[src/rtl/sorted_loader.sv]
// Insertion-sorting loader: keeps up to DEPTH values ascending in a register array behind a
// 1-cycle read port. Optional duplicate discard is enabled by defining SORTED_LOADER_DEDUP_EN.
module sorted_loader #(
  parameter int unsigned DEPTH = 32,
  parameter int unsigned WIDTH = 8,
  localparam int unsigned AW = $clog2(DEPTH),
  localparam int unsigned CW = $clog2(DEPTH + 1)
) (
  input  logic             CLOCK_50,
  input  logic             Reset,
  input  logic             Load,
  input  logic [WIDTH-1:0] Din,
  input  logic             Clear,
  input  logic [AW-1:0]    rd_addr,
  output logic [WIDTH-1:0] q,
  output logic             Busy,
  output logic             Full,
  output logic [CW-1:0]    Count,
  output logic             Drop
);

  typedef enum logic [1:0] {StIdle, StScan, StShift} state_e;

  state_e           r_state;
  state_e           w_state_next;
  logic [WIDTH-1:0] r_mem [DEPTH];
  logic [WIDTH-1:0] r_d;
  logic [WIDTH-1:0] r_q;
  logic [CW-1:0]    r_p;
  logic [CW-1:0]    r_j;
  logic [CW-1:0]    r_count;
  logic             r_drop;

  logic             w_full;
  logic             w_accept;
  logic             w_reject;
  logic [WIDTH-1:0] w_mem_p;
  logic             w_scan_stop;
  logic             w_shift_more;
  logic [AW-1:0]    w_jm1;
  logic             w_dup;
  logic             w_drop;

  assign w_full       = (r_count == CW'(DEPTH));
  assign w_accept     = (r_state == StIdle) && !Clear && Load && !w_full;
  assign w_reject     = (r_state == StIdle) && !Clear && Load && w_full;
  assign w_mem_p      = r_mem[r_p[AW-1:0]];
  assign w_scan_stop  = (r_p == r_count) || (w_mem_p > r_d);
  assign w_shift_more = (r_j > r_p);
  assign w_jm1        = r_j[AW-1:0] - 1'b1;

`ifdef SORTED_LOADER_DEDUP_EN
  // Scan runs past equal entries, so a duplicate is the last entry passed before the stop point.
  logic r_eq;

  always_ff @(posedge CLOCK_50 or posedge Reset) begin
    if (Reset) begin
      r_eq <= 1'b0;
    end else if (w_accept) begin
      r_eq <= 1'b0;
    end else if (r_state == StScan && !w_scan_stop) begin
      r_eq <= (w_mem_p == r_d);
    end
  end

  assign w_dup = (r_state == StScan) && w_scan_stop && r_eq;
`else
  assign w_dup = 1'b0;
`endif

  always_ff @(posedge CLOCK_50 or posedge Reset) begin
    if (Reset) begin
      r_state <= StIdle;
    end else begin
      r_state <= w_state_next;
    end
  end

  always_comb begin
    w_state_next = r_state;
    unique case (r_state)
      StIdle:  if (w_accept) w_state_next = StScan;
      StScan: begin
        if (w_dup) begin
          w_state_next = StIdle;
        end else if (w_scan_stop) begin
          w_state_next = StShift;
        end
      end
      StShift: if (!w_shift_more) w_state_next = StIdle;
      default: w_state_next = StIdle;
    endcase
  end

  always_comb begin
    Busy   = (r_state != StIdle);
    Full   = w_full;
    Count  = r_count;
    q      = r_q;
    Drop   = r_drop;
    w_drop = w_reject || w_dup;
  end

  always_ff @(posedge CLOCK_50 or posedge Reset) begin
    if (Reset) begin
      r_d     <= '0;
      r_p     <= '0;
      r_j     <= '0;
      r_count <= '0;
      r_q     <= '0;
      r_drop  <= 1'b0;
      for (int i = 0; i < DEPTH; i++) begin
        r_mem[i] <= '0;
      end
    end else begin
      r_q    <= r_mem[rd_addr];
      r_drop <= w_drop;
      unique case (r_state)
        StIdle: begin
          if (Clear) begin
            r_count <= '0;
          end else if (w_accept) begin
            r_d <= Din;
            r_p <= '0;
          end
        end
        StScan: begin
          if (!w_scan_stop) begin
            r_p <= r_p + 1'b1;
          end else begin
            r_j <= r_count;
          end
        end
        StShift: begin
          // Open a hole at P by moving the tail up one slot, top entry first.
          if (w_shift_more) begin
            r_mem[r_j[AW-1:0]] <= r_mem[w_jm1];
            r_j                <= r_j - 1'b1;
          end else begin
            r_mem[r_p[AW-1:0]] <= r_d;
            r_count            <= r_count + 1'b1;
          end
        end
        default: ;
      endcase
    end
  end

endmodule

[config.mk]
export PLATFORM = ihp-sg13g2
export DESIGN_NAME = sorted_loader
export DESIGN_NICKNAME = d
export VERILOG_FILES = /design/src/rtl/sorted_loader.sv
export SDC_FILE = /design/constraint.sdc
export NUM_CORES = 1
export LEC_CHECK = 0
export ABC_CLOCK_PERIOD_IN_PS = 6600
export BUFFER_PORTS_ARGS = -buffer_cell sg13g2_buf_2
export CAP_MARGIN = 10
export CORE_MARGIN = 35
export CORE_UTILIZATION = 45
export CTS_CLUSTER_SIZE = 4
export DETAILED_ROUTE_END_ITERATION = 8
export PLACE_DENSITY = 0.69
export SYNTH_ARGS = -nofsm -noshare
export SYNTH_HDL_FRONTEND = slang
export SYNTH_SLANG_ARGS = --single-unit
[constraint.sdc]
create_clock -name CLOCK_50 -period 6.6 [get_ports CLOCK_50]
set_input_delay 0.33 -clock CLOCK_50 [delete_from_list [all_inputs] [get_ports CLOCK_50]]
set_output_delay 0.33 -clock CLOCK_50 [all_outputs]
set_load 0.01 [all_outputs]
Word-level counts from Yosys, hierarchy flattened
Cells that the tools add are included.
{"block": "op_classes", "n_reduce_logical": 19, "addsub": 4, "eq_ne": 11, "muxes": 30, "bitwise": 5, "n_lt_le_gt_ge": 8}
{"cell": "256-bit bitwise mux", "count": 2}
{"cell": "256-bit 2-to-1 mux", "count": 1}
{"cell": "8-bit binary-select mux with 5-bit select", "count": 3}
{"cell": "8-bit demux with 5-bit select", "count": 2}
{"cell": "8-bit 2-to-1 mux", "count": 8}
{"cell": "6-bit 2-to-1 mux", "count": 7}
{"cell": "6-bit case mux with 2 select lines", "count": 3}
{"cell": "6-bit >= comparator, second input constant", "count": 4}
{"cell": "5-bit inverter with 6-bit output", "count": 4}
{"cell": "2-bit != test, second input constant", "count": 7}
{"cell": "6-bit by 1-bit adder with 6-bit output, second input constant", "count": 2}
{"cell": "6-bit by 1-bit < comparator with 1-bit output, second input constant", "count": 2}
{"cell": "3-bit AND reduction", "count": 4}
{"cell": "8-bit greater-than comparator", "count": 1}
{"cell": "2-bit nonzero test", "count": 4}
{"cell": "6-bit equality test", "count": 1}
{"cell": "6-bit equality test, second input constant", "count": 1}
{"cell": "6-bit greater-than comparator", "count": 1}
{"cell": "1-bit logical AND", "count": 6}
{"cell": "2-bit 2-to-1 mux", "count": 3}
{"cell": "2-bit case mux with 3 select lines", "count": 1}
{"cell": "6-bit by 1-bit subtractor with 6-bit output, second input constant", "count": 1}
{"cell": "5-bit by 1-bit subtractor with 5-bit output, second input constant", "count": 1}
{"cell": "4-bit AND reduction", "count": 1}
{"cell": "other kinds (6)", "count": 7}
{"block": "word_totals", "inputBits": 17, "reg_bits": 293, "output_inout_bits": 17}

Depth between registers and ports, before layout
Gate-level depths: netlist (run 1).
{"block": "depth", "word_depth": 8, "mapped_depth": 17, "ltp_nobuf": 10}

Worst setup path before layout (run 1)
Ideal clock, no wire load.
{"block": "synth_path", "kind": "reg2reg", "startpoint": "register r_p[1]", "endpoint": "register r_j[4]", "path_buffers": 5, "t_required_ns": 6.478, "t_arrival_ns": 1.827, "setup_slack_ns": 4.651, "path_stages_with_launch": 16, "cell_sequence": "dfrbpq_1 > buf_8 > buf_16 > buf_8 > mux2_1 > nand3_1 > nand4_1 > nor4_1 > and2_1 > a221oi_1 > or2_1 > a221oi_1 > buf_4 > nand3b_1 > buf_8 > mux2_1"}
{"block": "synth_via", "elab_chain_len": 8}
{"item": "start: declaration", "line_no": "29", "text": "logic [CW-1:0] r_p;"}
{"item": "start signal: assignment", "line_no": "129", "text": "r_p <= r_p + 1'b1;"}
{"item": "5-bit inverter with 6-bit output (not written as such)", "line_no": "47", "text": "assign w_mem_p = r_mem[r_p[AW-1:0]];"}
{"item": "8-bit binary-select mux with 5-bit select", "line_no": "47"}
{"item": "8-bit 2-to-1 mux (not written as such) (2 in a row)", "line_no": "47"}
{"item": "8-bit greater-than comparator", "line_no": "48", "text": "assign w_scan_stop = (r_p == r_count) || (w_mem_p > r_d);"}
{"item": "1-bit logical OR", "line_no": "48"}
{"item": "2-bit != test (no source line)"}
{"item": "3-bit AND reduction (no source line) (*)"}
{"item": "end signal: assignment", "line_no": "131", "text": "r_j <= r_count;"}
{"item": "end signal: assignment", "line_no": "138", "text": "r_j <= r_j - 1'b1;"}
{"item": "end: declaration", "line_no": "30", "text": "logic [CW-1:0] r_j;"}
Every way passes the cells marked *; elsewhere a longest branch is shown, timed or not. The select of a mux whose other input is x is not followed.
A chain may end at the register's enable or synchronous reset.

Final worst setup path (run 1)
{"block": "layout_path", "startpoint": "register r_p[1]", "endpoint": "register r_p[4]"}
{"block": "layout_via", "elab_chain_len": 8}
{"item": "5-bit inverter with 6-bit output (not written as such)", "line_no": "47"}
{"item": "8-bit binary-select mux with 5-bit select", "line_no": "47"}
{"item": "8-bit 2-to-1 mux (not written as such) (2 in a row)", "line_no": "47"}
{"item": "8-bit greater-than comparator", "line_no": "48"}
{"item": "1-bit logical OR", "line_no": "48"}
{"item": "2-bit != test (no source line)"}
{"item": "4-bit AND reduction (no source line)"}
Parallel ways exist; a longest one is shown, timed or not. The select of a mux whose other input is x is not followed.

==> out/summary.txt, run 1 <==
GRT Total Usage: 11.1%
Die area: 0.134 mm^2
Iteration count of the initial detailed-routing pass: 5
DRT Metal2 WL: 46.1 mm
Slew Limit Fails: 0
CP max FO: 8
Syn nets: 2326
Synth warn: 1
DRC Markers: 0
First-pass GRT wire length: 168 mm
Max-cap violations: 0
Most Crowded Layer GR: Metal2
Tapcells: 0
Die width: 366 um
Final Hold Fails: 0
Mapped cell area: 0.0394 mm^2
Synth Register Bits: 293
Worst slew pin tran: 1.06 ns
Post-CTS sizing: 0
Num CTS Buffers: 91
Final ANT Viol Nets: 0
Area growth syn-to-layout: 9.41%
# nets final: 2470
Worst Path Required: 6.79 ns
CP endpoint kind: register
Worst Path Arrival: 4.16 ns
CTS Buffer Depth: 3
Fin crit share: 60.1%
RSZ-0062 raised after global routing: no
Clock transition at the registers of the reported paths: 0.02 ns
1st-iter DRT viols: 2522
PwrDens: 215 mW/mm^2
Setup violations, final: 0
Worst hold-check path type: input port to register
Reg2Reg Capture Point: r_p[4]$_DFFE_PP0P_
Metal3 routed WL: 52.7 mm
Min Tclk post-route: 3.97 ns
WHS Endpoint: Drop$_DFF_PP0_
GPL Wtd Cong: 0.654
Yosys cell types: 31
Vias/cell: 8.77
Total wire length: 117 mm
Hold path cells: 3
Post-CTS setup buffer count: 0
Tot Pwr: 9.25 mW
Vias: 21600
Initial core utilization: 45.8%
Fin util: 50.1%
GR Metal3 Demand/Resource: 18.0%
Lkg Pwr: 2970 nW
R2R setup slack: 2.63 ns
VDD IR max: 0.00547 V
Outcome: finished, violations left
WL/cell: 47.8 um
Max_slew headroom: 57.8%
Grt Metal4 use: 1.81%
Core area: 0.0861 mm^2
DR WL Metal4: 16.2 mm
Worst skew pair latency: 0.32 ns
Boundary pin count: 34
Layout Skew: 0.00944 ns
Die H: 366 um
Seq/Total Area, Yosys: 36.5%
Reg2reg start: r_p[1]$_DFFE_PP0P_
Total congestion overflow: 0
Failing checks: max-fanout violations
Reg2reg path depth: 17
Max-fanout violation count: 1
Hold Crit Start: Load
Initial antenna violation count: 0
Row cnt: 77
Largest net degree at the start of global routing: 17
Metal2 Usage GRT: 24.9%
Cell chosen for the clock root: buf_16
Synthesized area per cell: 17.1 um^2
Vias in the first global route: 20400
Peak Freq: 252 MHz
CTS tree: built
H-tree depth: 4
Post-synthesis instance total: 2309
Startpoint types: register
Clock sink total: 293
Setup TNS: 0 ns
Setup Crit Path Kind: register to register
PortBufs: 33
Post-DP HPWL: 89.4 mm
Post-CTS Hold Fix Bufs: 0
Share of layout cells above drive strength 1: 5.57%
Inserted Diodes: 0
-- metrics by stage --
stage / std cells / instance area (um^2) / setup slack, ns / hold slack [ns]
finish: 2459 / 43100 / 2.63 / 0.183
global route: 2459 / 43100 / 2.43 / 0.139
CTS: 2459 / 43100 / 2.82 / 0.131
detailed placement: 2360 / 38700 / 2.84 / 0.304
global placement: 2360 / 38700 / 2.93 / 0.298
floorplan: 2309 / 39400 / 1.12 / 0.281
-- registers in the layout, summed over array words and instances (netlist names) --
register / flops
r_p: 6
Count: 6
r_mem: 256
r_j: 6
q: 8
Drop: 1
r_d: 8
r_state: 2
-- Yosys cell counts --
master / n / share of area (%)
a21o_1: 50 / 1.6
a21oi_1: 66 / 1.5
a221oi_1: 9 / 0.33
a22oi_1: 217 / 6.0
and2_1: 12 / 0.28
and3_1: 22 / 0.71
and4_1: 3 / 0.11
buf_1: 161 / 3.0
buf_16: 6 / 0.69
buf_2: 118 / 2.7
buf_4: 53 / 2.0
buf_8: 19 / 1.1
dfrbpq_1: 293 / 36
inv_1: 19 / 0.26
mux2_1: 163 / 7.5
mux4_1: 149 / 14
nand2_1: 287 / 5.3
nand2b_1: 27 / 0.62
nand3_1: 131 / 3.0
nand3b_1: 8 / 0.26
nand4_1: 83 / 2.3
nor2_1: 36 / 0.66
nor2b_1: 21 / 0.48
nor3_1: 38 / 0.88
nor4_1: 12 / 0.33
nor4_2: 6 / 0.33
o21ai_1: 273 / 6.3
or2_1: 8 / 0.18
or3_1: 3 / 0.097
xnor2_1: 8 / 0.29
xor2_1: 8 / 0.29
-- layout by cell type, fill, tap and decap left out, types with 36 or more instances in the layout --
cell type	instances
buf_1	375
dfrbpq_1	293
nand2_1	287
o21ai_1	273
a22oi_1	217
mux2_1	163
mux4_1	149
nand3_1	131
buf_16	97
nand4_1	83
a21oi_1	66
a21o_1	50
nor3_1	38
nor2_1	36
-- final cells by class --
class,count,area [um^2]
Clock buffer,97,4400
Clock inverter,2,12.7
Fill cell,4729,43000
Inverter,19,103
Multi-Input combinational cell,1640,21200
Sequential cell,293,14400
Timing Repair Buffer,408,3020
-- power by group --
part           total (mW)  internal, mW  switching (mW)
Sequential           3.21          2.86           0.347
Clock                2.89          2.13           0.765
Combinational        3.15          1.27            1.87
-- worst max path at each step --
stage / depth (start not counted) / slack (ns) / end / start
detailed placement: 17 / 2.84 / r_p[4]$_DFFE_PP0P_ / r_p[1]$_DFFE_PP0P_
global placement: 17 / 2.93 / r_p[4]$_DFFE_PP0P_ / r_p[1]$_DFFE_PP0P_
CTS: 17 / 2.82 / r_p[4]$_DFFE_PP0P_ / r_p[1]$_DFFE_PP0P_
finish: 17 / 2.63 / r_p[4]$_DFFE_PP0P_ / r_p[1]$_DFFE_PP0P_
global route: 17 / 2.43 / r_p[4]$_DFFE_PP0P_ / r_p[1]$_DFFE_PP0P_
floorplan: 1 / 1.12 / Count[0]$_DFFE_PP0P_ / Reset
-- routing by layer --
layer	up-vias	share of wire, %
Metal1	9230	-
Metal2	10200	39
Metal3	1965	45
Metal4	151	14
Metal5	-	2.1
-- critical path: stages (launching register included) --
cell,delay (ns)
dfrbpq_1,0.25
buf_1,0.23
buf_1,0.24
buf_1,0.27
buf_1,0.21
buf_1,0.21
buf_1,0.23
mux2_1,0.21
nand3_1,0.07
nand4_1,0.15
nor4_1,0.27
and2_1,0.17
a221oi_1,0.07
or2_1,0.13
a221oi_1,0.60
buf_1,0.29
mux2_1,0.19
o21ai_1,0.04
-- logic make-up after synthesis --
logic type | after synthesis | synth area share (%)
AND/OR/NAND/NOR | 697 | 15.5
AO/OA/AOI/OAI | 615 | 15.7
buffers and inverters | 376 | 9.73
multiplexers | 312 | 21.9
flip-flops | 293 | 36.5
XOR/XNOR | 16 | 0.590
(Power assumes the default switching activity.)
==> run 2: changes to the inputs <==
--- a/config.mk
+++ b/config.mk
@@ -5,7 +5,8 @@
 export SDC_FILE = /design/constraint.sdc
 export NUM_CORES = 1
 export LEC_CHECK = 0
-export ABC_CLOCK_PERIOD_IN_PS = 6600
+export ABC_AREA = 1
+export ABC_CLOCK_PERIOD_IN_PS = 4200
 export BUFFER_PORTS_ARGS = -buffer_cell sg13g2_buf_2
 export CAP_MARGIN = 10
 export CORE_MARGIN = 35
==> constraint.sdc (replaced) <==
create_clock -name CLOCK_50 -period 4.2 [get_ports CLOCK_50]
set_input_delay 0.21 -clock CLOCK_50 [delete_from_list [all_inputs] [get_ports CLOCK_50]]
set_output_delay 0.21 -clock CLOCK_50 [all_outputs]
set_load 0.01 [all_outputs]
==> run 2 against run 1 <==
Compared with the run above: the run still ends with max-fanout violations unresolved; synthesized area up 2.9%; clock power is 57% higher; first-iteration DRC count rose by 24%; combinational power fell by 94%; clock skew grew 0.0022 ns; final area grew 1.2%; critical endpoint is now r_j[0]$_DFFE_PP0P_.
==> out/summary.txt, run 2 <==
Cell mode on critical path: nand2_2
PortBufs: 33 (unchanged)
Final ANT Viol Nets: 0 (unchanged)
Row cnt: 78 (+1.3%)
Iteration count of the initial detailed-routing pass: 5 (unchanged)
Synth warn: 1 (unchanged)
Seq/Total Area, Yosys: 35.5% (-1.0 points)
Boundary pin count: 34 (unchanged)
Num CTS Buffers: 91 (unchanged)
CTS tree: built
Synth Register Bits: 293 (unchanged)
Mapped cell area: 0.0405 mm^2 (+2.9%)
Clock transition at the registers of the reported paths: 0.02 ns (about the same)
Post-DP HPWL: 99.3 mm (+11%)
Core area: 0.0883 mm^2 (+2.6%)
Max-fanout violation count: 1 (unchanged)
Vias in the first global route: 22800 (+12%)
R2R setup slack: 1.10 ns (-1.53 ns)
CP endpoint kind: register
Worst Path Buf+Inv: 5 (-2)
DRC Markers: 0 (unchanged)
Post-CTS setup buffer count: 0 (unchanged)
Synth Flop Type: dfrbpq_1
Worst skew pair latency: 0.33 ns (about the same)
Setup violations, final: 0 (unchanged)
Area leader, netlist: dfrbpq_1
GPL Wtd Cong: 0.644 (-1.6%)
Yosys cell types: 34 (+9.7%)
Metal3 routed WL: 55.2 mm (+4.8%)
Worst Path Required: 4.41 ns (-2.38 ns)
Slowest stage delay, CP: 0.32 ns (-0.28 ns)
Vias/cell: 7.71 (-12%)
Top cells by count, synth: 503 x nand2_1, 442 x o21ai_1, 391 x a22oi_1
Total wire length: 126 mm (+7.3%)
Max reg flops: 256 (unchanged)
1st-iter DRT viols: 3130 (+24%)
Cells along the critical path: buf_1 -> inv_16 -> nor2_2 -> buf_1 -> buf_1 -> nand2_1 -> nand2_2 -> nor2_2 -> nor2_1 -> nor2_2 -> nand2_2 -> nor3_2 -> nor2_2 -> nand3_1 -> nor2b_2 -> nand2_2 -> nand2_2 -> nand2_2 -> nand2_2 -> buf_1 -> nand2_2 -> nand2_2 -> nand2_2
Die H: 370 um (+1.1%)
Commonest non-fill, non-tap cells in the layout: 503 x nand2_1, 442 x o21ai_1, 436 x buf_1, 391 x a22oi_1, 293 x dfrbpq_1
Final Hold Fails: 0 (unchanged)
Syn nets: 3043 (+31%)
Setup Crit Path Kind: register to register
Max_slew headroom: 72.0% (+14 points)
Top-count cell post-synth: nand2_1
GRT Total Usage: 11.5% (+0.40 points)
Outcome: finished, violations left
WL/cell: 38.8 um (-19%)
DRT Metal2 WL: 49.8 mm (+8.1%)
Synth top area share: 35.5% (-1.0 points)
H-tree depth: 4 (unchanged)
Largest net degree at the start of global routing: 17 (unchanged)
CP max FO: 8 (unchanged)
Post-CTS sizing: 0 (unchanged)
Area growth syn-to-layout: 7.64%
Min Tclk post-route: 3.10 ns (-0.866 ns)
First-pass GRT wire length: 181 mm (+7.4%)
PwrDens: 195 mW/mm^2 (-9.1%)
Share of layout cells above drive strength 1: 11.4% (+5.9 points)
Initial antenna violation count: 0 (unchanged)
Total congestion overflow: 0 (unchanged)
Startpoint types: register
Die area: 0.137 mm^2 (+2.3%)
Largest delay contributor family on the critical path: simple AND/OR/NAND/NOR gates
Cell chosen for the clock root: buf_16
Critical Path Slowest Stage Cell: buf_1
Worst Path Arrival: 3.31 ns (-0.85 ns)
Top reg by flops: r_mem
Layout Skew: 0.0116 ns (+0.00218 ns)
Slew Limit Fails: 0 (unchanged)
# nets final: 3257 (+32%)
Tapcells: 0 (unchanged)
Synthesized area per cell: 13.4 um^2 (-22%)
Area post-placement: 0.0392 mm^2 (+1.3%)
CTS Buffer Depth: 3 (unchanged)
Vias: 25000 (+16%)
Clock sink total: 293 (unchanged)
Die width: 370 um (+1.1%)
Worst slew pin tran: 0.703 ns (-0.356 ns)
Main area contributors after synthesis: dfrbpq_1 35%, a22oi_1 10%, o21ai_1 9.9%
Setup TNS: 0 ns (unchanged)
Max-cap violations: 0 (unchanged)
Lkg Pwr: 3030 nW (+2.1%)
Finished Cell Area: 0.0436 mm^2 (+1.2%)
Failing checks: max-fanout violations
Post-synthesis instance total: 3026 (+31%)
Inserted Diodes: 0 (unchanged)
Peak Freq: 322 MHz (+28%)
RSZ-0062 raised after global routing: no
Initial core utilization: 45.9% (+0.11 points)
DR WL Metal4: 19.1 mm (+18%)
Worst hold-check path type: input port to register
Fin crit share: 73.8% (+14 points)
Most common cell after layout, fill and taps aside: nand2_1
VDD IR max: 0.00570 V (+4.2%)
Fin util: 49.4% (-0.69 points)
==> run 2: kinds of logic (layout without fill, tap and decap cells) <==
kind of cell | after synthesis | in the layout | share of synthesized area [%]
xor gates and xnor gates | 2 | 2 | 0.0717
and+or+nand+nor | 1166 | 1166 | 24.1
muxes | 5 | 5 | 0.224
DFF | 293 | 293 | 35.5
buffers and inverters | 508 | 728 | 14.4
AOI/OAI and AO/OA | 1052 | 1052 | 25.8
==> run 2: final timing paths <==
kind                                     endpoint  cells after the start                    from
min                            r_d[1]$_DFFE_PP0P_                      3                  Din[1]
max reg2reg                    r_j[0]$_DFFE_PP0P_                     23      r_p[1]$_DFFE_PP0P_
min reg2reg                r_mem[202]$_DFFE_PP0P_                      2  r_mem[202]$_DFFE_PP0P_
max                            r_j[0]$_DFFE_PP0P_                     23      r_p[1]$_DFFE_PP0P_
max in group asynchronous  r_mem[120]$_DFFE_PP0P_                      7                   Reset
min in group asynchronous  r_mem[234]$_DFFE_PP0P_                      3                   Reset
==> run 2: timing repair <==
item | CTS | global route
hold endpoints to repair | 1 | 0
hold buffers | 1 | 0
setup endpoints to repair | 0 | 0
==> run 2: worst register-to-register path, stage delays in order, from the launching register on <==
cell and delay (ns):
dfrbpq_1 0.29, buf_1 0.32, inv_16 0.08, nor2_2 0.13
buf_1 0.22, buf_1 0.28, nand2_1 0.14, nand2_2 0.07
nor2_2 0.05, nor2_1 0.18, nor2_2 0.09, nand2_2 0.08
nor3_2 0.06, nor2_2 0.07, nand3_1 0.11, nor2b_2 0.09
nand2_2 0.07, nand2_2 0.04, nand2_2 0.07, nand2_2 0.08
buf_1 0.17, nand2_2 0.19, nand2_2 0.07, nand2_2 0.04
==> run 2: layout make-up <==
class	count	area, um^2
inverter	158	1010
clock buffer	97	4400
sequential	293	14400
multi-input combinational	2225	20300
clock inverter	2	12.7
timing repair buffer	471	3490
fill	5258	44700
==> run 2: power breakdown <==
part	switching (mW)	internal [mW]
Clock	1.19	3.34
Sequential	0.00116	3.77
Combinational	0.147	0.0549
Total	1.34	7.16
==> run 2: metrics by stage <==
stage | setup WS, ns | power (mW) | cells | hold WS [ns]
after CTS | 1.21 | 8.51 | 3246 | 0.00328
after floorplan | 1.28 | 3.93 | 3026 | 0.277
final | 1.10 | 8.51 | 3246 | 0.0676
after detailed placement | 1.24 | 3.99 | 3146 | 0.305
after global routing | 0.994 | 8.66 | 3246 | 0.0125
after global placement | 1.28 | 3.99 | 3146 | 0.295
==> run 2: layer usage <==
metal	vias up	share of wire, %	global-route usage [%]
Metal3	2247	44	18.4
Metal5	-	1.5	0.277
Metal4	175	15	2.10
Metal2	11500	40	26.2
Metal1	11100	-	-
==> run 3: changes to the inputs <==
==> config.mk (replaced) <==
export PLATFORM = ihp-sg13g2
export DESIGN_NAME = sorted_loader
export DESIGN_NICKNAME = d
export VERILOG_FILES = /design/src/rtl/sorted_loader.sv
export SDC_FILE = /design/constraint.sdc
export NUM_CORES = 1
export LEC_CHECK = 0
export ABC_AREA = 0
export ABC_CLOCK_PERIOD_IN_PS = 2490
export BUFFER_PORTS_ARGS = -buffer_cell sg13g2_buf_2
export CAP_MARGIN = 10
export CORE_MARGIN = 35
export CORE_UTILIZATION = 45
export CTS_CLUSTER_SIZE = 4
export DETAILED_ROUTE_END_ITERATION = 8
export PLACE_DENSITY = 0.72
export SYNTH_ARGS = -nofsm -noshare
export SYNTH_HDL_FRONTEND = slang
export SYNTH_SLANG_ARGS = --single-unit
==> constraint.sdc (replaced) <==
create_clock -name CLOCK_50 -period 2.49 [get_ports CLOCK_50]
set_input_delay 0.1245 -clock CLOCK_50 [delete_from_list [all_inputs] [get_ports CLOCK_50]]
set_output_delay 0.1245 -clock CLOCK_50 [all_outputs]
set_load 0.01 [all_outputs]
==> run 3 against run 2 <==
Compared with the run above: critical endpoint is now r_j[1]$_DFFE_PP0P_; final area increased by 3.4%; clock-buffer cell count unchanged; the flow finishes with violations (max-fanout violations, negative setup slack); utilization increased by 3.0 points; register-to-register slack got worse by 1.1 ns; flip-flop and latch count unchanged; via count decreased by 12%; clock power increased by 70%; total power increased to 3.0 times the previous value; worst hold slack improved by 0.096 ns.
==> out/summary.txt, run 3 (synthesis gave the netlist of run 1 again) <==
H-tree depth: 4 (unchanged)
Layout Skew: 0.0102 ns (-0.00142 ns)
Largest net degree at the start of global routing: 17 (unchanged)
GR Metal3 Demand/Resource: 18.4% (-0.051 points)
Most Crowded Layer GR: Metal2
Total congestion overflow: 0 (unchanged)
Max-cap violations: 0 (unchanged)
Post-DP HPWL: 91.7 mm (-7.6%)
First-pass GRT wire length: 169 mm (-6.2%)
Core area: 0.0861 mm^2 (-2.5%)
Failing checks: max-fanout violations, negative setup slack
# nets final: 2618 (-20%)
Final Hold Fails: 0 (unchanged)
Setup TNS: -0.00361 ns (-0.00361 ns)
Top reg by flops: r_mem
Reg2reg path depth: 15 (-35%)
Vias in the first global route: 20800 (-8.4%)
Reg2reg start: r_p[1]$_DFFE_PP0P_
Outcome: finished, violations left
CP endpoint: r_j[1]$_DFFE_PP0P_
Commonest non-fill, non-tap cells in the layout: 392 x buf_1, 290 x dfrbpq_1, 286 x nand2_1, 273 x o21ai_1, 217 x a22oi_1
Max reg flops: 256 (unchanged)
DRC Markers: 0 (unchanged)
CTS tree: built
Die area: 0.134 mm^2 (-2.3%)
CP max FO: 8 (unchanged)
Final worst setup slack: -0.00361 ns (-1.10 ns)
Worst Path Arrival: 2.68 ns (-0.63 ns)
R2R setup slack: -0.004 ns (-1.10 ns)
Lkg Pwr: 2890 nW (-4.6%)
Startpoint types: register
Iteration count of the initial detailed-routing pass: 5 (unchanged)
Grt Metal4 use: 2.09% (-0.012 points)
Tapcells: 0 (unchanged)
Worst slew pin tran: 0.714 ns (+0.0108 ns)
Setup violations, final: 1 (+1)
Initial antenna violation count: 0 (unchanged)
Setup Crit Path Kind: register to register
Worst Path Required: 2.68 ns (-1.73 ns)
Area growth syn-to-layout: 14.4%
Die H: 366 um (-1.1%)
Max-fanout violation count: 1 (unchanged)
Clock sink total: 293 (unchanged)
VDD IR max: 0.0109 V (+90%)
Tot Pwr: 25.4 mW (+200%)
WL/cell: 45.5 um (+17%)
Metal2 Usage GRT: 24.9% (-1.3 points)
Vias: 22100 (-12%)
Inserted Diodes: 0 (unchanged)
Worst hold-check path type: input port to register
GPL Wtd Cong: 0.679 (+5.5%)
GRT Total Usage: 11.2% (-0.35 points)
Reg2Reg Capture Point: r_j[1]$_DFFE_PP0P_
Peak Freq: 401 MHz (+24%)
Share of layout cells above drive strength 1: 10.8% (-0.65 points)
Boundary pin count: 34 (unchanged)
Worst Setup SP: r_p[1]$_DFFE_PP0P_
Num CTS Buffers: 91 (unchanged)
Initial core utilization: 45.8% (-0.11 points)
PortBufs: 33 (unchanged)
CP endpoint kind: register
Worst skew pair latency: 0.32 ns (about the same)
CTS Buffer Depth: 3 (unchanged)
Fin util: 52.4% (+3.0 points)
Final ANT Viol Nets: 0 (unchanged)
Most common cell after layout, fill and taps aside: buf_1
Vias/cell: 8.49 (+10%)
Hold slack final: 0.164 ns (+0.0959 ns)
Max_slew headroom: 71.5% (-0.43 points)
1st-iter DRT viols: 2470 (-21%)
Clock transition at the registers of the reported paths: 0.02 ns (about the same)
Cell chosen for the clock root: buf_16
Slew Limit Fails: 0 (unchanged)
PwrDens: 564 mW/mm^2 (+190%)
Row cnt: 77 (-1.3%)
Fin crit share: 100% (+26 points)
Total wire length: 119 mm (-5.9%)
Die width: 366 um (-1.1%)
Min Tclk post-route: 2.49 ns (-0.608 ns)
## run 3: changes by cell type in the layout (fill, tap and decap cells not counted), moves of 109 or more
cell / change
nand2_1: -217
o21ai_1: -169
a21oi_1: -114
nand2_2: -111
inv_1: -109
nor2_1: -149
mux4_1: +149
mux2_1: +152
a22oi_1: -174
## run 3: final cells by class
type	instances	area, um^2
clock inverters	2	12.7
inverters	19	109
repair buffers	556	4890
multi-input cells	1640	21300
fillers	4595	41000
flip-flops and latches	293	14400
clock buffers	97	4400
## run 3: per-layer routing
metal   wire length [um]  vias to the layer above
Metal1                 -                     9547
Metal2             47800                    10400
Metal4             16300                      130
Metal5              1430                        -
Metal3             53000                     2002
## run 3: critical path, cell delays in order, from the launching register on
cell and delay (ns):
dfrbpq_2 0.22, buf_8 0.11, buf_8 0.09, buf_1 0.11, mux2_1 0.18, nand3_1 0.07, nand4_1 0.27, nor4_2 0.15
xnor2_1 0.12, nor4_2 0.17, and2_1 0.13, a221oi_1 0.12, buf_2 0.14, nand3b_1 0.23, buf_2 0.15, o21ai_1 0.09
## run 3: where the power goes
part           total, mW  internal [mW]  switching [mW]
Sequential          8.47           7.59           0.882
Combinational       9.25           4.02            5.23
Clock               7.70           5.63            2.06
## run 3: worst min path at each step
stage,start,to,slack [ns],cells past startpoint
finish,rd_addr[4],q[6]$_DFF_PP0_,0.16,2
global route,rd_addr[4],q[6]$_DFF_PP0_,0.09,2
CTS,rd_addr[4],q[6]$_DFF_PP0_,0.08,2
detailed placement,Load,Drop$_DFF_PP0_,0.31,3
global placement,r_mem[34]$_DFFE_PP0P_,r_mem[34]$_DFFE_PP0P_,0.30,2
floorplan,Load,Drop$_DFF_PP0_,0.22,2
## run 3: stage by stage
step           cells  worst slack [ns]  cell area [um^2]
5_1_grt         2607           -0.0580             45100
3_5_place_dp    2481           -0.0298             40100
2_1_floorplan   2309             0.541             39400
3_3_place_gp    2481           -0.0217             40100
6_report        2607          -0.00361             45100
4_1_cts         2593            0.0117             44700
## run 3: timing repair
action | in CTS | in global routing
setup buffers | 3 | 14
pin swaps | 5 | 28
hold endpoints to repair | 9 | 0
gates resized for setup | 3 | 49
setup endpoints to repair | 6 | 118
hold buffers | 10 | 0
